$ cat src/rtl/pipe_scroller.sv
// rtl/pipe_scroller.sv - two-pipe right-to-left scroller with gap latching and scoring
module pipe_scroller #(
    parameter int SCREEN_W = 640,
    parameter int SPACING  = 320,
    parameter int SPEED    = 2,
    parameter int TICK_DIV = 65536,
    parameter int BIRD_X   = 160,
    parameter int GAP_RST  = 100
) (
    input  logic        clk,
    input  logic        Reset,
    input  logic        start,
    input  logic        hit,
    input  logic        restart,
    input  logic [15:0] gap1_in,
    input  logic [15:0] gap2_in,
    output logic [15:0] pipe_pos1,
    output logic [15:0] pipe_pos2,
    output logic [15:0] gap1,
    output logic [15:0] gap2,
    output logic [15:0] score,
    output logic        score_pls,
    output logic        running
);

    localparam int          PW         = $clog2(TICK_DIV);
    localparam logic [PW-1:0] PRESC_MAX = PW'(TICK_DIV - 1);
    localparam logic [15:0] P_SCREEN_W = 16'(SCREEN_W);
    localparam logic [15:0] P_POS2_RST = 16'(SCREEN_W + SPACING);
    localparam logic [15:0] P_SPEED    = 16'(SPEED);
    localparam logic [15:0] P_BIRD_X   = 16'(BIRD_X);
    localparam logic [15:0] P_GAP_RST  = 16'(GAP_RST);

    typedef enum logic [1:0] {S_IDLE, S_RUN, S_DEAD} state_t;

    state_t        r_state;
    state_t        w_next_state;
    logic [PW-1:0] r_presc;
    logic [15:0]   r_pos1;
    logic [15:0]   r_pos2;
    logic [15:0]   r_gap1;
    logic [15:0]   r_gap2;
    logic [15:0]   r_score;
    logic          r_score_pls;
    logic          r_running;

    logic          w_tick;
    logic          w_step;
    logic          w_reload;
    logic [15:0]   w_new_pos1;
    logic [15:0]   w_new_pos2;
    logic          w_pass1;
    logic          w_pass2;
    logic [16:0]   w_sum;
    logic [15:0]   w_score_sat;

    always_ff @(posedge clk or posedge Reset) begin
        if (Reset) begin
            r_state <= S_IDLE;
        end else begin
            r_state <= w_next_state;
        end
    end

    always_comb begin
        w_next_state = r_state;
        w_reload     = 1'b0;
        case (r_state)
            S_IDLE: if (start) w_next_state = S_RUN;
            S_RUN:  if (hit)   w_next_state = S_DEAD;
            S_DEAD: begin
                if (restart) begin
                    w_next_state = S_IDLE;
                    w_reload     = 1'b1;
                end
            end
            default: w_next_state = S_IDLE;
        endcase
    end

    assign w_tick = (r_presc == PRESC_MAX);
    // a hit on the tick cycle suppresses the step entirely
    assign w_step = (r_state == S_RUN) && !hit && w_tick;

    assign w_new_pos1 = (r_pos1 == 16'd0) ? P_SCREEN_W : r_pos1 - P_SPEED;
    assign w_new_pos2 = (r_pos2 == 16'd0) ? P_SCREEN_W : r_pos2 - P_SPEED;
    assign w_pass1    = (w_new_pos1 == P_BIRD_X);
    assign w_pass2    = (w_new_pos2 == P_BIRD_X);

    assign w_sum       = {1'b0, r_score} + 17'(w_pass1) + 17'(w_pass2);
    assign w_score_sat = w_sum[16] ? 16'hFFFF : w_sum[15:0];

    always_ff @(posedge clk or posedge Reset) begin
        if (Reset) begin
            r_presc     <= '0;
            r_pos1      <= P_SCREEN_W;
            r_pos2      <= P_POS2_RST;
            r_gap1      <= P_GAP_RST;
            r_gap2      <= P_GAP_RST;
            r_score     <= 16'd0;
            r_score_pls <= 1'b0;
            r_running   <= 1'b0;
        end else begin
            r_running   <= (r_state == S_RUN);
            r_score_pls <= 1'b0;
            if (r_state == S_RUN && !hit && !w_tick) begin
                r_presc <= r_presc + 1'b1;
            end else begin
                r_presc <= '0;
            end
            if (w_reload) begin
                r_pos1  <= P_SCREEN_W;
                r_pos2  <= P_POS2_RST;
                r_gap1  <= P_GAP_RST;
                r_gap2  <= P_GAP_RST;
                r_score <= 16'd0;
            end else if (w_step) begin
                r_pos1 <= w_new_pos1;
                r_pos2 <= w_new_pos2;
                if (r_pos1 == 16'd0) r_gap1 <= gap1_in;
                if (r_pos2 == 16'd0) r_gap2 <= gap2_in;
                if (w_pass1 || w_pass2) begin
                    r_score     <= w_score_sat;
                    r_score_pls <= 1'b1;
                end
            end
        end
    end

    assign pipe_pos1 = r_pos1;
    assign pipe_pos2 = r_pos2;
    assign gap1      = r_gap1;
    assign gap2      = r_gap2;
    assign score     = r_score;
    assign score_pls = r_score_pls;
    assign running   = r_running;

endmodule

$ cat config.mk
export PLATFORM = ihp-sg13g2
export DESIGN_NAME = pipe_scroller
export DESIGN_NICKNAME = d
export VERILOG_FILES = /design/src/rtl/pipe_scroller.sv
export SDC_FILE = /design/constraint.sdc
export NUM_CORES = 1
export LEC_CHECK = 0
export BUFFER_PORTS_ARGS = -buffer_cell sg13g2_buf_2
export CORE_MARGIN = 22
export CORE_UTILIZATION = 35
export DETAILED_ROUTE_END_ITERATION = 10
export MAX_ROUTING_LAYER = Metal4
export PLACE_DENSITY = 0.67
export SETUP_SLACK_MARGIN = 0.1
export SYNTH_ARGS = -nofsm -noshare
export SYNTH_HDL_FRONTEND = slang
export SYNTH_SLANG_ARGS = --single-unit
export TNS_END_PERCENT = 30
$ cat constraint.sdc
create_clock -name clk -period 3.3 [get_ports clk]
set_input_delay 0.33 -clock clk [delete_from_list [all_inputs] [get_ports clk]]
set_output_delay 0.33 -clock clk [all_outputs]
set_load 0.01 [all_outputs]
$ cat ihp-sg13g2_excerpts/config.mk
# Excerpt of ihp-sg13g2/config.mk
# A value set with ?= is a default, which the design's own settings replace.
export DONT_USE_CELLS += \
sg13g2_lgcp_1 \
sg13g2_sighold \
sg13g2_slgcp_1 \
sg13g2_dfrbp_2
export MIN_ROUTING_LAYER    ?= Metal2
export MAX_ROUTING_LAYER    ?= Metal5
$ cat ihp-sg13g2_excerpts/tech.lef
# Excerpt of ihp-sg13g2/lef/sg13g2_tech.lef
LAYER Metal1
  TYPE ROUTING ;
  DIRECTION HORIZONTAL ;
  PITCH 0.42 ;
  WIDTH 0.16 ;
END Metal1
LAYER Metal2
  TYPE ROUTING ;
  DIRECTION VERTICAL ;
  PITCH 0.48 ;
  WIDTH 0.20 ;
END Metal2
LAYER Metal3
  TYPE ROUTING ;
  DIRECTION HORIZONTAL ;
  PITCH 0.42 ;
  WIDTH 0.20 ;
END Metal3
LAYER Metal4
  TYPE ROUTING ;
  DIRECTION VERTICAL ;
  PITCH 0.48 ;
  WIDTH 0.20 ;
END Metal4
LAYER Metal5
  TYPE ROUTING ;
  DIRECTION HORIZONTAL ;
  PITCH 0.42 ;
  WIDTH 0.20 ;
END Metal5
# Excerpt of ihp-sg13g2/lef/sg13g2_stdcell.lef
SITE CoreSite
  CLASS CORE ;
  SIZE 0.48 BY 3.78 ;
END CoreSite
$ cat ihp-sg13g2_excerpts/setRC.tcl
# Excerpt of ihp-sg13g2/setRC.tcl
# kohm/um and pF/um, for estimates until the routed wires are extracted.
set_layer_rc -layer Metal2 -resistance 2.53519E-03 -capacitance 1.69121E-04
set_layer_rc -layer Metal3 -resistance 1.54329E-03 -capacitance 1.82832E-04
set_layer_rc -layer Metal4 -resistance 6.31424E-04 -capacitance 1.66454E-04
set_layer_rc -layer Metal5 -resistance 6.84051E-04 -capacitance 8.57431E-05
set_wire_rc -signal -resistance 2.07259E-03 -capacitance 1.73072E-04
set_wire_rc -clock -resistance 2.48603E-03 -capacitance 1.44812E-04
$ cat ihp-sg13g2_excerpts/cells.lib
/* Parts of the Liberty data used for synthesis and timing (excerpt, values as in the source). It
   holds, for a selection of cell families, the type with the most total area after synthesis of run
   1. It also covers part of the worst setup path after synthesis of run 1. Delay tables are given
   for some arcs of that path. Of an arc's conditions, only those that set its delay on the path are
   kept. Other cells, attributes and tables are omitted. */
/* ihp-sg13g2/lib/sg13g2_stdcell_typ_1p20V_25C.lib */
library (sg13g2_stdcell_typ_1p20V_25C) {
  delay_model : table_lookup;
  capacitive_load_unit (1,pf);
  leakage_power_unit : "1pW";
  time_unit : "1ns";
  voltage_unit : "1V";
  input_threshold_pct_fall : 50;
  input_threshold_pct_rise : 50;
  nom_temperature : 25;
  nom_voltage : 1.2;
  output_threshold_pct_fall : 50;
  output_threshold_pct_rise : 50;
  slew_lower_threshold_pct_fall : 20;
  slew_lower_threshold_pct_rise : 20;
  slew_upper_threshold_pct_fall : 80;
  slew_upper_threshold_pct_rise : 80;
  operating_conditions (sg13g2_stdcell_typ_1p20V_25C) {
    process : 1;
    temperature : 25;
    voltage : 1.2;
  }
  lu_table_template (TIMING_DELAY_7x7ds1) {
    variable_1 : input_net_transition;
    variable_2 : total_output_net_capacitance;
  }
  cell (sg13g2_a221oi_1) {
    area : 14.5152;
    pin (Y) {
      direction : "output";
      function : "!((A1*A2)+(B1*B2)+C1)";
      timing () {
        related_pin : "A2";
        timing_sense : negative_unate;
        timing_type : combinational;
        when : "(A1 * !B1 * !B2 * !C1)";
        cell_fall (TIMING_DELAY_7x7ds1) {
          index_1 ("0.0186, 0.0966, 0.174, 0.3294, 0.6408, 1.263, 2.5074");
          index_2 ("0.001, 0.0234, 0.039, 0.0648, 0.108, 0.18, 0.3");
          values ( \
            "0.0552026, 0.155315, 0.220844, 0.327872, 0.505909, 0.801355, 1.29329", \
            "0.0883934, 0.192661, 0.25844, 0.365528, 0.543579, 0.839288, 1.33081", \
            "0.112074, 0.226075, 0.293782, 0.401708, 0.579876, 0.87565, 1.36818", \
            "0.147756, 0.282244, 0.356759, 0.470356, 0.651347, 0.947513, 1.43954", \
            "0.198737, 0.371859, 0.460826, 0.589753, 0.785599, 1.09101, 1.58485", \
            "0.266986, 0.505638, 0.619567, 0.780686, 1.01003, 1.34929, 1.86871", \
            "0.356952, 0.690319, 0.850505, 1.06355, 1.35743, 1.76887, 2.35952" \
          );
        }
      }
    }
    pin (A1) {
      direction : "input";
      capacitance : 0.00296655;
      rise_capacitance : 0.00294125;
      fall_capacitance : 0.00299185;
    }
    pin (A2) {
      direction : "input";
      capacitance : 0.00300247;
      rise_capacitance : 0.00305076;
      fall_capacitance : 0.00295419;
    }
    pin (B1) {
      direction : "input";
      capacitance : 0.00292453;
      rise_capacitance : 0.00291621;
      fall_capacitance : 0.00293285;
    }
    pin (B2) {
      direction : "input";
      capacitance : 0.00302059;
      rise_capacitance : 0.00308525;
      fall_capacitance : 0.00295594;
    }
    pin (C1) {
      direction : "input";
      capacitance : 0.0028559;
      rise_capacitance : 0.00293337;
      fall_capacitance : 0.00277843;
    }
  }
  cell (sg13g2_dfrbpq_1) {
    area : 48.9888;
    cell_leakage_power : 510.516;
    pin (Q) {
      direction : "output";
      function : "IQ";
    }
    pin (CLK) {
      direction : "input";
      capacitance : 0.00276968;
      rise_capacitance : 0.00296935;
      fall_capacitance : 0.00253673;
    }
    pin (D) {
      direction : "input";
      capacitance : 0.00141962;
      rise_capacitance : 0.00140953;
      fall_capacitance : 0.00142972;
    }
    pin (RESET_B) {
      direction : "input";
      capacitance : 0.00508666;
      rise_capacitance : 0.00509659;
      fall_capacitance : 0.00507838;
    }
    ff (IQ,IQN) {
      clear : "RESET_B'";
      clocked_on : "CLK";
      next_state : "D";
    }
  }
  cell (sg13g2_nand2_1) {
    area : 7.2576;
    cell_leakage_power : 81.2456;
    pin (Y) {
      direction : "output";
      function : "!(A*B)";
    }
    pin (A) {
      direction : "input";
      capacitance : 0.00288593;
      rise_capacitance : 0.00292764;
      fall_capacitance : 0.00284422;
    }
    pin (B) {
      direction : "input";
      capacitance : 0.00297812;
      rise_capacitance : 0.00309603;
      fall_capacitance : 0.0028602;
    }
  }
  cell (sg13g2_nand4_1) {
    area : 10.8864;
    pin (Y) {
      direction : "output";
      function : "!(A*B*C*D)";
      timing () {
        related_pin : "D";
        timing_sense : negative_unate;
        timing_type : combinational;
        cell_fall (TIMING_DELAY_7x7ds1) {
          index_1 ("0.0186, 0.0966, 0.174, 0.3294, 0.6408, 1.263, 2.5074");
          index_2 ("0.001, 0.0234, 0.039, 0.0648, 0.108, 0.18, 0.3");
          values ( \
            "0.0829563, 0.26089, 0.383439, 0.585524, 0.924268, 1.4886, 2.429", \
            "0.108794, 0.289985, 0.412895, 0.615797, 0.954387, 1.51909, 2.45905", \
            "0.1265, 0.313436, 0.436884, 0.639755, 0.978807, 1.54337, 2.48389", \
            "0.15249, 0.354015, 0.480567, 0.684932, 1.02435, 1.58912, 2.53059", \
            "0.187634, 0.422377, 0.557601, 0.77073, 1.11463, 1.68012, 2.62139", \
            "0.228723, 0.531543, 0.685669, 0.918641, 1.28188, 1.86062, 2.80524", \
            "0.284925, 0.693449, 0.885356, 1.15815, 1.56272, 2.18255, 3.1595" \
          );
        }
      }
    }
    pin (A) {
      direction : "input";
      capacitance : 0.00287103;
      rise_capacitance : 0.00290247;
      fall_capacitance : 0.00283958;
    }
    pin (B) {
      direction : "input";
      capacitance : 0.00301034;
      rise_capacitance : 0.00310698;
      fall_capacitance : 0.00291369;
    }
    pin (C) {
      direction : "input";
      capacitance : 0.00302907;
      rise_capacitance : 0.00313842;
      fall_capacitance : 0.00291972;
    }
    pin (D) {
      direction : "input";
      capacitance : 0.00299934;
      rise_capacitance : 0.00312127;
      fall_capacitance : 0.00287742;
    }
  }
  cell (sg13g2_nor2_1) {
    area : 7.2576;
    cell_leakage_power : 82.9235;
    pin (Y) {
      direction : "output";
      function : "!(A+B)";
    }
    pin (A) {
      direction : "input";
      capacitance : 0.00304068;
      rise_capacitance : 0.00301218;
      fall_capacitance : 0.00306918;
    }
    pin (B) {
      direction : "input";
      capacitance : 0.00291906;
      rise_capacitance : 0.00299277;
      fall_capacitance : 0.00284534;
    }
  }
  cell (sg13g2_nor4_1) {
    area : 10.8864;
    pin (Y) {
      direction : "output";
      function : "!(A+B+C+D)";
      timing () {
        related_pin : "B";
        timing_sense : negative_unate;
        timing_type : combinational;
        cell_rise (TIMING_DELAY_7x7ds1) {
          index_1 ("0.0186, 0.0966, 0.174, 0.3294, 0.6408, 1.263, 2.5074");
          index_2 ("0.001, 0.0234, 0.039, 0.0648, 0.108, 0.18, 0.3");
          values ( \
            "0.110973, 0.377816, 0.561058, 0.863887, 1.37066, 2.21586, 3.62286", \
            "0.136035, 0.404107, 0.587948, 0.891238, 1.39861, 2.24406, 3.65119", \
            "0.152795, 0.425111, 0.609337, 0.912966, 1.42021, 2.26533, 3.6744", \
            "0.176436, 0.465207, 0.650311, 0.954239, 1.46609, 2.30749, 3.71512", \
            "0.20601, 0.536736, 0.730395, 1.03846, 1.54689, 2.39279, 3.80151", \
            "0.242056, 0.649116, 0.865109, 1.19216, 1.71385, 2.56176, 3.97013", \
            "0.303205, 0.820733, 1.07775, 1.44935, 2.01475, 2.89457, 4.31428" \
          );
        }
      }
    }
    pin (A) {
      direction : "input";
      capacitance : 0.00298675;
      rise_capacitance : 0.0029524;
      fall_capacitance : 0.00302109;
    }
    pin (B) {
      direction : "input";
      capacitance : 0.003003;
      rise_capacitance : 0.00299387;
      fall_capacitance : 0.00301212;
    }
    pin (C) {
      direction : "input";
      capacitance : 0.00297233;
      rise_capacitance : 0.00298617;
      fall_capacitance : 0.00295848;
    }
    pin (D) {
      direction : "input";
      capacitance : 0.00283259;
      rise_capacitance : 0.00292446;
      fall_capacitance : 0.00274073;
    }
  }
  cell (sg13g2_o21ai_1) {
    area : 9.072;
    cell_leakage_power : 126.64;
    pin (Y) {
      direction : "output";
      function : "!((A1+A2)*B1)";
    }
    pin (A1) {
      direction : "input";
      capacitance : 0.00337155;
      rise_capacitance : 0.00346418;
      fall_capacitance : 0.00327892;
    }
    pin (A2) {
      direction : "input";
      capacitance : 0.0033406;
      rise_capacitance : 0.00352754;
      fall_capacitance : 0.00315366;
    }
    pin (B1) {
      direction : "input";
      capacitance : 0.00320963;
      rise_capacitance : 0.00329962;
      fall_capacitance : 0.00311964;
    }
  }
}
The excerpt's cells in the synthesized netlist of run 1

Instances and area:

| cell             | count | area (um^2) |
|---|---|---|
| dfrbpq_1         | 100   | 4898.9 |
| nand2_1          | 86    | 624.2 |
| o21ai_1          | 57    | 517.1 |
| nor2_1           | 47    | 341.1 |
| nand4_1          | 15    | 163.3 |
| nor4_1           | 6     | 65.3 |
| a221oi_1         | 3     | 43.5 |
| other types (26) | 235   | 2581.6 |
| all cells        | 549   | 9235.0 |

Slew, load and delay along the worst setup path after synthesis of run 1

Ideal clock, no wire load.

Kind: register to register
Launch clock arrival: 0.0000 ns

Arcs:

| cell     | timing arc | edge in and out | input slew (ns) | output load (pF) | cell delay (ns) | arrival at the output (ns) |
|---|---|---|---|---|---|---|
| dfrbpq_1 | CLK -> Q   | rise -> fall    | 0.0000          | 0.0305           | 0.2158          | 0.2158 |
| nor4_1   | B -> Y     | fall -> rise    | 0.0997          | 0.0031           | 0.1621          | 0.3779 |
| nand4_1  | D -> Y     | rise -> fall    | 0.1196          | 0.0118           | 0.2018          | 0.5797 |
| nor4_2   | C -> Y     | fall -> rise    | 0.1761          | 0.0030           | 0.1442          | 0.7239 |
| a221oi_1 | A2 -> Y    | rise -> fall    | 0.1045          | 0.0060           | 0.1141          | 0.8380 |
| buf_4    | A -> X     | fall -> fall    | 0.0888          | 0.0400           | 0.1235          | 0.9615 |
| nor3_1   | B -> Y     | fall -> rise    | 0.0465          | 0.0051           | 0.1169          | 1.0784 |
| mux2_1   | S -> X     | rise -> fall    | 0.1086          | 0.0025           | 0.1797          | 1.2580 |
| and2_1   | B -> X     | fall -> fall    | 0.0348          | 0.0014           | 0.0700          | 1.3280 |

Arrival: 1.3280 ns
Data required time: 3.1828 ns
Setup slack: 1.8548 ns

==> impl_metrics.toml, run 1 <==
[clock_network]
ctsResizeCount = 0
numCtsBuffers = 17
clockRootBuffer = "buf_8"
cts_num_sinks = 100
postCtsSetupRepairBufs = 0
cts_tree = "done"
cts_buffer_depth = 2
htree_levels = 4
cts_hold_repair.buffers = 0
path_clk_slew_ns = 0.03
clk_latency_ns = 0.30

[power]
p_clk_frac = 0.289
p_sw_uw = 819
comb_power_share = 0.157
p_per_area_nw_per_um2 = 347
vdd_ir_drop_max_uv = 3810
cell_internal_pwr_uw = 2980
swShare = 0.215
leakagePower_uw = 0.979
seqPwrFrac = 0.554

[floorplanning]
dieWidth_um = 206
die_y_um = 206
fp.dieArea_um2 = 42600
ios = 119
start_util = 0.359
tap_cells = 0
coreArea_um2 = 25800
rows = 42

[timing]
worst_clock_skew_ns = 0.00464
tns_ns = 0
slew_headroom = 0.833
rsz0062_at_grt = "false"
fin_ws_ns = 1.34
tightestPinTransition_ns = 0.420
finalCriticalPeriod_ns = 1.96
hold_viol_final = 0
finalSetupViolCount = 0
finalCritPeriodShare = 0.595
max_freq_mhz = 509
slew_viol_final = 0
fin_hold_ws_ns = 0.200
drv_fanout = 1

[worst_hold_path]
hold_class = "in2reg"
min_path_cells = 3
hold_path.startpoint = "gap2_in[4]"
hold_path_end = "gap2[4]"

[worst_setup_path]
crit_path_end_kind = "register"
r2r_setup_slack_ns = 1.34
r2r-end = "gap2[15]"
cp_data_arrival_time_ns = 2.14
cp_max_fo = 8
start_kind = "register"
r2r_start = "r_presc[8]"
reg2regPathDepth = 9
cp.required_ns = 3.47
path_class = "reg2reg"

[layout]
syn_to_final_growth_pct = 18.5
fin_util = 0.425
antenna_cells = 0
layout-drive-gt1-share = 0.215
final_nets = 729
final_cells = 702

[routing]
ant_nets = 0
dr.pass1.iters = 5
drtIter0Drc = 233
wirelength_um = 18900
via_count = 4267
via_per_inst = 6.08
drc = 0
wl_per_cell_um = 27.0

[global_routing]
grt_pass1_vias = 4334
grt_pass1_wl_um = 29100
grt_usage = 0.0829
antenna_found_initial = 0
grt_max_degree = 17
overflow = 0

[placed_design]
pre_cts_slack_ns = 1.12
dp.cells = 673
gp_congestion = 0.722
dp_hpwl_um = 15100
port_buffers = 118

[flow_run]
max_cap_violations = 0

[synthesis]
syn_nets = 586
ys_ff_latch = 100
synth_area_um2 = 9240
ys_top_cells_by_count = "100 x dfrbpq_1, 86 x nand2_1, 57 x o21ai_1"
avgSynthCellArea_um2 = 16.8
syn_inst = 549
ys_seq_area_frac = 0.530
synth.area.top_cells = "dfrbpq_1 53%, nand2_1 6.8%, o21ai_1 5.6%"
post_synth_num_cell_types = 33
synthFlopType = "dfrbpq_1"
synth_top_area_frac = 0.530
yosysTopAreaCell = "dfrbpq_1"
yosys_warnings = 1
synthMostInstantiatedCell = "dfrbpq_1"

[status]
status = "finished, violations left"
violations = "max-fanout violations"
[worst max-delay path, cell delays in order, from the launching register on]
cell and delay, ns:
dfrbpq_1 0.21, nand3_1 0.15, nor4_2 0.32, and4_1 0.38, a21oi_1 0.20, buf_1 0.16
buf_1 0.14, buf_1 0.16, nand2_1 0.08, o21ai_1 0.06
[state kept, by name, indices dropped and copies added, names as in the netlist]
signal,count
pipe_pos2,16
r_state,2
pipe_pos1,16
running,1
score_pls,1
gap1,16
r_presc,16
score,16
gap2,16
[cell usage in the layout (no fill, tap or decap), drive strengths merged, types with 9 or more instances in the layout]
cell type and instances:
nor3 24, inv 41, nand3 20, dfrbpq 100, a21o 9, nand2 87
o21ai 57, and2 16, xor2 14, a21oi 17, nand4 15, buf 177
nor2 51, nor2b 10, nor4 12, xnor2 10
[power by group through the flow]
stage,sequential (µW),combinational (µW),clock [µW]
finish,2110,597,1100
global route,2130,669,1160
CTS,2110,610,1120
detailed placement,2120,608,0
global placement,2120,588,0
floorplan,2130,325,0
[per-stage QoR]
stage	power [µW]	instance area, µm²
2_1_floorplan	2450	9240
3_3_place_gp	2700	10100
3_5_place_dp	2730	10100
4_1_cts	3840	10900
5_1_grt	3960	10900
6_report	3800	10900
[routing by layer]
metal	vias to the layer above	global-route usage	routed length, µm	share of wire
Metal5	-	-	0	0
Metal4	0	0.000942	354	0.019
Metal3	69	0.0956	8640	0.46
Metal2	1972	0.148	9930	0.52
Metal1	2226	-	-	-
[worst max-delay path by stage]
stage | start | to | slack [ns]
after floorplan | Reset | gap1[0] | 1.04
after global placement | restart | gap1[15] | 1.28
after detailed placement | restart | gap1[12] | 1.12
after CTS | r_presc[8] | gap2[15] | 1.33
after global routing | r_state[0] | gap1[13] | 1.15
final | r_presc[8] | gap2[15] | 1.34
[cell families after synthesis]
family / after synthesis / share of synthesized area
and+or+nand+nor: 263 / 0.257
DFF: 100 / 0.530
AOI/OAI and AO/OA: 93 / 0.0980
buffers and inverters: 65 / 0.0692
xor gates and xnor gates: 24 / 0.0377
muxes: 4 / 0.00786
[cell type report]
type,instances,area [µm²]
Fill cell,1601,14800
Sequential cell,100,4900
Multi-Input combinational cell,384,3700
Timing Repair Buffer,160,1380
Clock buffer,17,749
Inverter,29,158
Clock inverter,12,65.3
Power figures use the tool's default switching activity.
==> run 2, diff against run 1 <==
Clock period 3.3 ns to 1.93 ns, I/O delays scaled along.
==> impl_metrics.toml, run 2 (synthesized netlist as in run 1, its figures left out) <==
[layout]
final_common_cell = "buf_2"
final_nets = 747
syn_to_final_growth_pct = 20.1
final_cell_mix = "120 x buf_2, 100 x dfrbpq_1, 86 x nand2_1"
layout-drive-gt1-share = 0.217
final_cells = 720
nFillCells = 1575
antenna_cells = 0

[clock_network]
clockRootBuffer = "buf_8"
cts_num_sinks = 100
cts_buffer_depth = 2
numCtsBuffers = 17
htree_levels = 4
path_clk_slew_ns = 0.03
cts_hold_repair.buffers = 0
clk_latency_ns = 0.30
cts_tree = "done"

[routing]
via_count = 4325
drc = 0
wirelength_um = 19100
wl_metal4_um = 306
wl_per_cell_um = 26.5
metal2Wirelength_um = 10100
via_per_inst = 6.01
top_layer_used = "Metal4"
drtIter0Drc = 230
ant_nets = 0
dr.pass1.iters = 4
wl_metal3_um = 8710

[worst_setup_path]
cp.required_ns = 2.10
r2r_setup_slack_ns = 0.24
reg2regPathDepth = 8
r2r_start = "pipe_pos2[3]"
crit_path_end_kind = "register"
start_kind = "register"
cp_max_fo = 7
r2r-end = "score[3]"
cp_data_arrival_time_ns = 1.86
path_class = "reg2reg"
endpoint = "score[3]"
startpoint = "pipe_pos2[3]"

[placed_design]
pre_cts_slack_ns = 0.229
dp_hpwl_um = 15400
gp_congestion = 0.708
port_buffers = 118
dp.cells = 689

[timing]
finalCritPeriodShare = 0.875
fin_ws_ns = 0.242
worst_clock_skew_ns = 0.00882
slew_viol_final = 0
finalCriticalPeriod_ns = 1.69
rsz0062_at_grt = "true"
finalSetupViolCount = 0
drv_fanout = 1
tightestPinTransition_ns = 0.300
max_freq_mhz = 592
hold_viol_final = 0
slew_headroom = 0.880
tns_ns = 0

[global_routing]
grt_max_degree = 17
grt_usage = 0.0852
grt_pass1_vias = 4513
overflow = 0
antenna_found_initial = 0
grt_pass1_wl_um = 30000

[floorplanning]
tap_cells = 0
ios = 119
die_y_um = 206
start_util = 0.359
coreArea_um2 = 25800
fp.dieArea_um2 = 42600
rows = 42
dieWidth_um = 206

[worst_hold_path]
hold_class = "in2reg"

[status]
status = "finished, violations left"
violations = "max-fanout violations"

[power]
vdd_ir_drop_max_uv = 10900
leakagePower_uw = 0.977
p_per_area_nw_per_um2 = 588

[flow_run]
max_cap_violations = 0
## run 2: routing by layer
layer   GRT usage  up-vias
Metal4          0        0
Metal3      0.101       70
Metal2      0.150     1992
Metal1          -     2263
Metal5          -        -
## run 2: power by group
part	switching, µW	total [µW]	internal [µW]
clock network	620	1880	1260
registers	184	3590	3400
logic	604	1060	455
## run 2: how the worst min path moves through the flow
stage | startpoint | endpoint | cells after the start
5_1_grt | gap1_in[9] | gap1[9] | 3
6_report | gap2_in[0] | gap2[0] | 3
4_1_cts | gap1_in[9] | gap1[9] | 3
2_1_floorplan | gap2[10] | gap2[10] | 2
3_3_place_gp | r_state[1] | running | 1
3_5_place_dp | r_state[1] | running | 1
## run 2: cell type report
class / instances / area [µm²] / share of cell area
inverter: 29 / 160 / 0.0144
clock inverter: 12 / 65.3 / 0.00589
multi-input combinational: 384 / 3700 / 0.334
sequential: 100 / 4900 / 0.442
timing repair buffer: 178 / 1520 / 0.137
clock buffer: 17 / 749 / 0.0676
## run 2: through the flow
stage	total power [µW]	utilization	hold WS (ns)	area, µm²
after global routing	6830	0.431	0.0345	11100
after global placement	4650	0.398	0.268	10300
after CTS	6590	0.430	0.0415	11100
after floorplan	4190	-	0.287	9240
final	6530	0.431	0.0633	11100
after detailed placement	4690	0.398	0.267	10300
## run 2: worst max-delay path: stages (launching register included)
cell and delay, ns:
dfrbpq_1 0.23, nor4_1 0.18, nand4_1 0.26, nor4_2 0.16, a221oi_1 0.17, buf_1 0.16
nor2_2 0.14, nand4_1 0.14, a21oi_1 0.11
## run 2: what timing repair did
action | in CTS | in global routing
hold endpoints to repair | 0 | 0
setup buffers | 0 | 2
endpoints found under the setup margin | 0 | 10
resized for setup | 0 | 1
==> run 3, diff against run 2 <==
Settings changed: BUFFER_PORTS_ARGS -buffer_cell sg13g2_buf_2 to default, DONT_BUFFER_PORTS from default to 1, PLACE_DENSITY 0.67 to 0.61.
==> impl_metrics.toml, run 3 (synthesized netlist as in run 1, its figures left out) <==
[global_routing]
grt_pass1_vias = 3925
grt_usage = 0.0805
antenna_found_initial = 0
grt_max_degree = 17
overflow = 0
grt_pass1_wl_um = 27800

[routing]
wl_metal4_um = 292
via_per_inst = 6.37
wl_metal3_um = 8340
wl_per_cell_um = 29.5
dr.pass1.iters = 4
via_count = 3997
wirelength_um = 18500
ant_nets = 0
metal2Wirelength_um = 9890
drtIter0Drc = 227
drc = 0

[clock_network]
cts_num_sinks = 100
ctsResizeCount = 0
cts_buffer_depth = 2
clk_latency_ns = 0.30
htree_levels = 4
cts_tree = "done"
path_clk_slew_ns = 0.03
numCtsBuffers = 17
clockRootBuffer = "buf_8"

[timing]
tns_ns = 0
drv_fanout = 1
rsz0062_at_grt = "true"
tightestPinTransition_ns = 0.278
slew_viol_final = 0
finalCriticalPeriod_ns = 1.68
finalSetupViolCount = 0
finalCritPeriodShare = 0.871
slew_headroom = 0.889
hold_viol_final = 0
worst_clock_skew_ns = 0.00496
max_freq_mhz = 595

[flow_run]
max_cap_violations = 0

[status]
violations = "max-fanout violations"
status = "finished, violations left"

[floorplanning]
rows = 42
start_util = 0.359
fp.dieArea_um2 = 42600
coreArea_um2 = 25800
tap_cells = 0
dieWidth_um = 206
die_y_um = 206
ios = 119

[power]
p_per_area_nw_per_um2 = 603
leakagePower_uw = 1.01
vdd_ir_drop_max_uv = 4700

[placed_design]
dp_hpwl_um = 14600
port_buffers = 0
gp_congestion = 0.693
place_area_um2 = 9200

[worst_setup_path]
crit_chain = "nor3_1 -> nand4_1 -> buf_2 -> nor4_2 -> a221oi_1 -> buf_4 -> buf_1 -> nor2_2 -> nand4_1 -> a21oi_1"
crit_path_end_kind = "register"
worst_path_largest_cell_delay_ns = 0.23
crit_path_top_delay_cell = "dfrbpq_1"
cp_data_arrival_time_ns = 1.86
cp.required_ns = 2.11
cp_max_fo = 7
path_class = "reg2reg"
crit_top_cell = "nand4_1"
start_kind = "register"

[layout]
final_nets = 654
final_cell_mix = "100 x dfrbpq_1, 86 x nand2_1, 59 x buf_1"
layout-drive-gt1-share = 0.0622
fin_util = 0.404
final_area_um2 = 10400
final_common_cell = "dfrbpq_1"
nFillCells = 1577
antenna_cells = 0
syn_to_final_growth_pct = 12.7

[worst_hold_path]
hold_class = "in2reg"
run 3: changes by cell type in the layout (fill, tap and decap cells not counted), sizes merged:
cell	previous run	this run
buf	195	81
dlygate4sd3	0	21
run 3: final cells by class:
type / instances / area, µm² / area share
clock buffers: 17 / 749 / 0.0720
flip-flops and latches: 100 / 4900 / 0.471
clock inverters: 12 / 65.3 / 0.00628
repair buffers: 85 / 836 / 0.0804
multi-input cells: 384 / 3700 / 0.355
inverters: 29 / 160 / 0.0153
run 3: critical path: cells and delay by family, from the launching register on:
kind / cells / cell delay (ns)
and+or+nand+nor: 5 / 0.77
buffers and inverters: 3 / 0.36
DFF: 1 / 0.23
AOI/OAI and AO/OA: 2 / 0.20
run 3: worst paths after layout:
kind                        endpoint  slack [ns]  cells past startpoint     startpoint
max                         score[3]        0.25                     10  pipe_pos2[15]
min                          gap1[4]        0.01                      2     gap1_in[4]
max reg2reg                 score[3]        0.25                     10  pipe_pos2[15]
min reg2reg                  gap2[6]        0.31                      1        gap2[6]
max in group asynchronous  score[11]        1.27                      3          Reset
min in group asynchronous    gap1[4]        0.10                      1          Reset
run 3: metal layers:
metal,global-route usage,vias up,share of wire
Metal3,0.0929,59,0.45
Metal2,0.145,1859,0.53
Metal4,0,0,0.016
Metal5,-,-,0
Metal1,-,2079,-
run 3: power by group:
part	internal [µW]	switching (µW)
Clock	1260	614
Sequential	3400	315
Combinational	264	421
Total	4930	1350
run 3: through the flow:
| step | total power [µW] | hold WS [ns] | instances | setup slack, ns |
|---|---|---|---|---|
| global route | 6540 | 0.000203 | 627 | 0.0925 |
| floorplan | 4190 | 0.287 | 549 | 0.485 |
| detailed placement | 4420 | 0.304 | 573 | 0.120 |
| CTS | 6340 | 0.000481 | 623 | 0.116 |
| global placement | 4390 | 0.301 | 573 | 0.145 |
| finish | 6280 | 0.0130 | 627 | 0.249 |
run 3: what timing repair did:
action,4_1_cts,5_1_grt
endpoints found under the hold margin,21,0
hold buffers,21,0
setup endpoints to repair,0,22
setup buffers,0,4
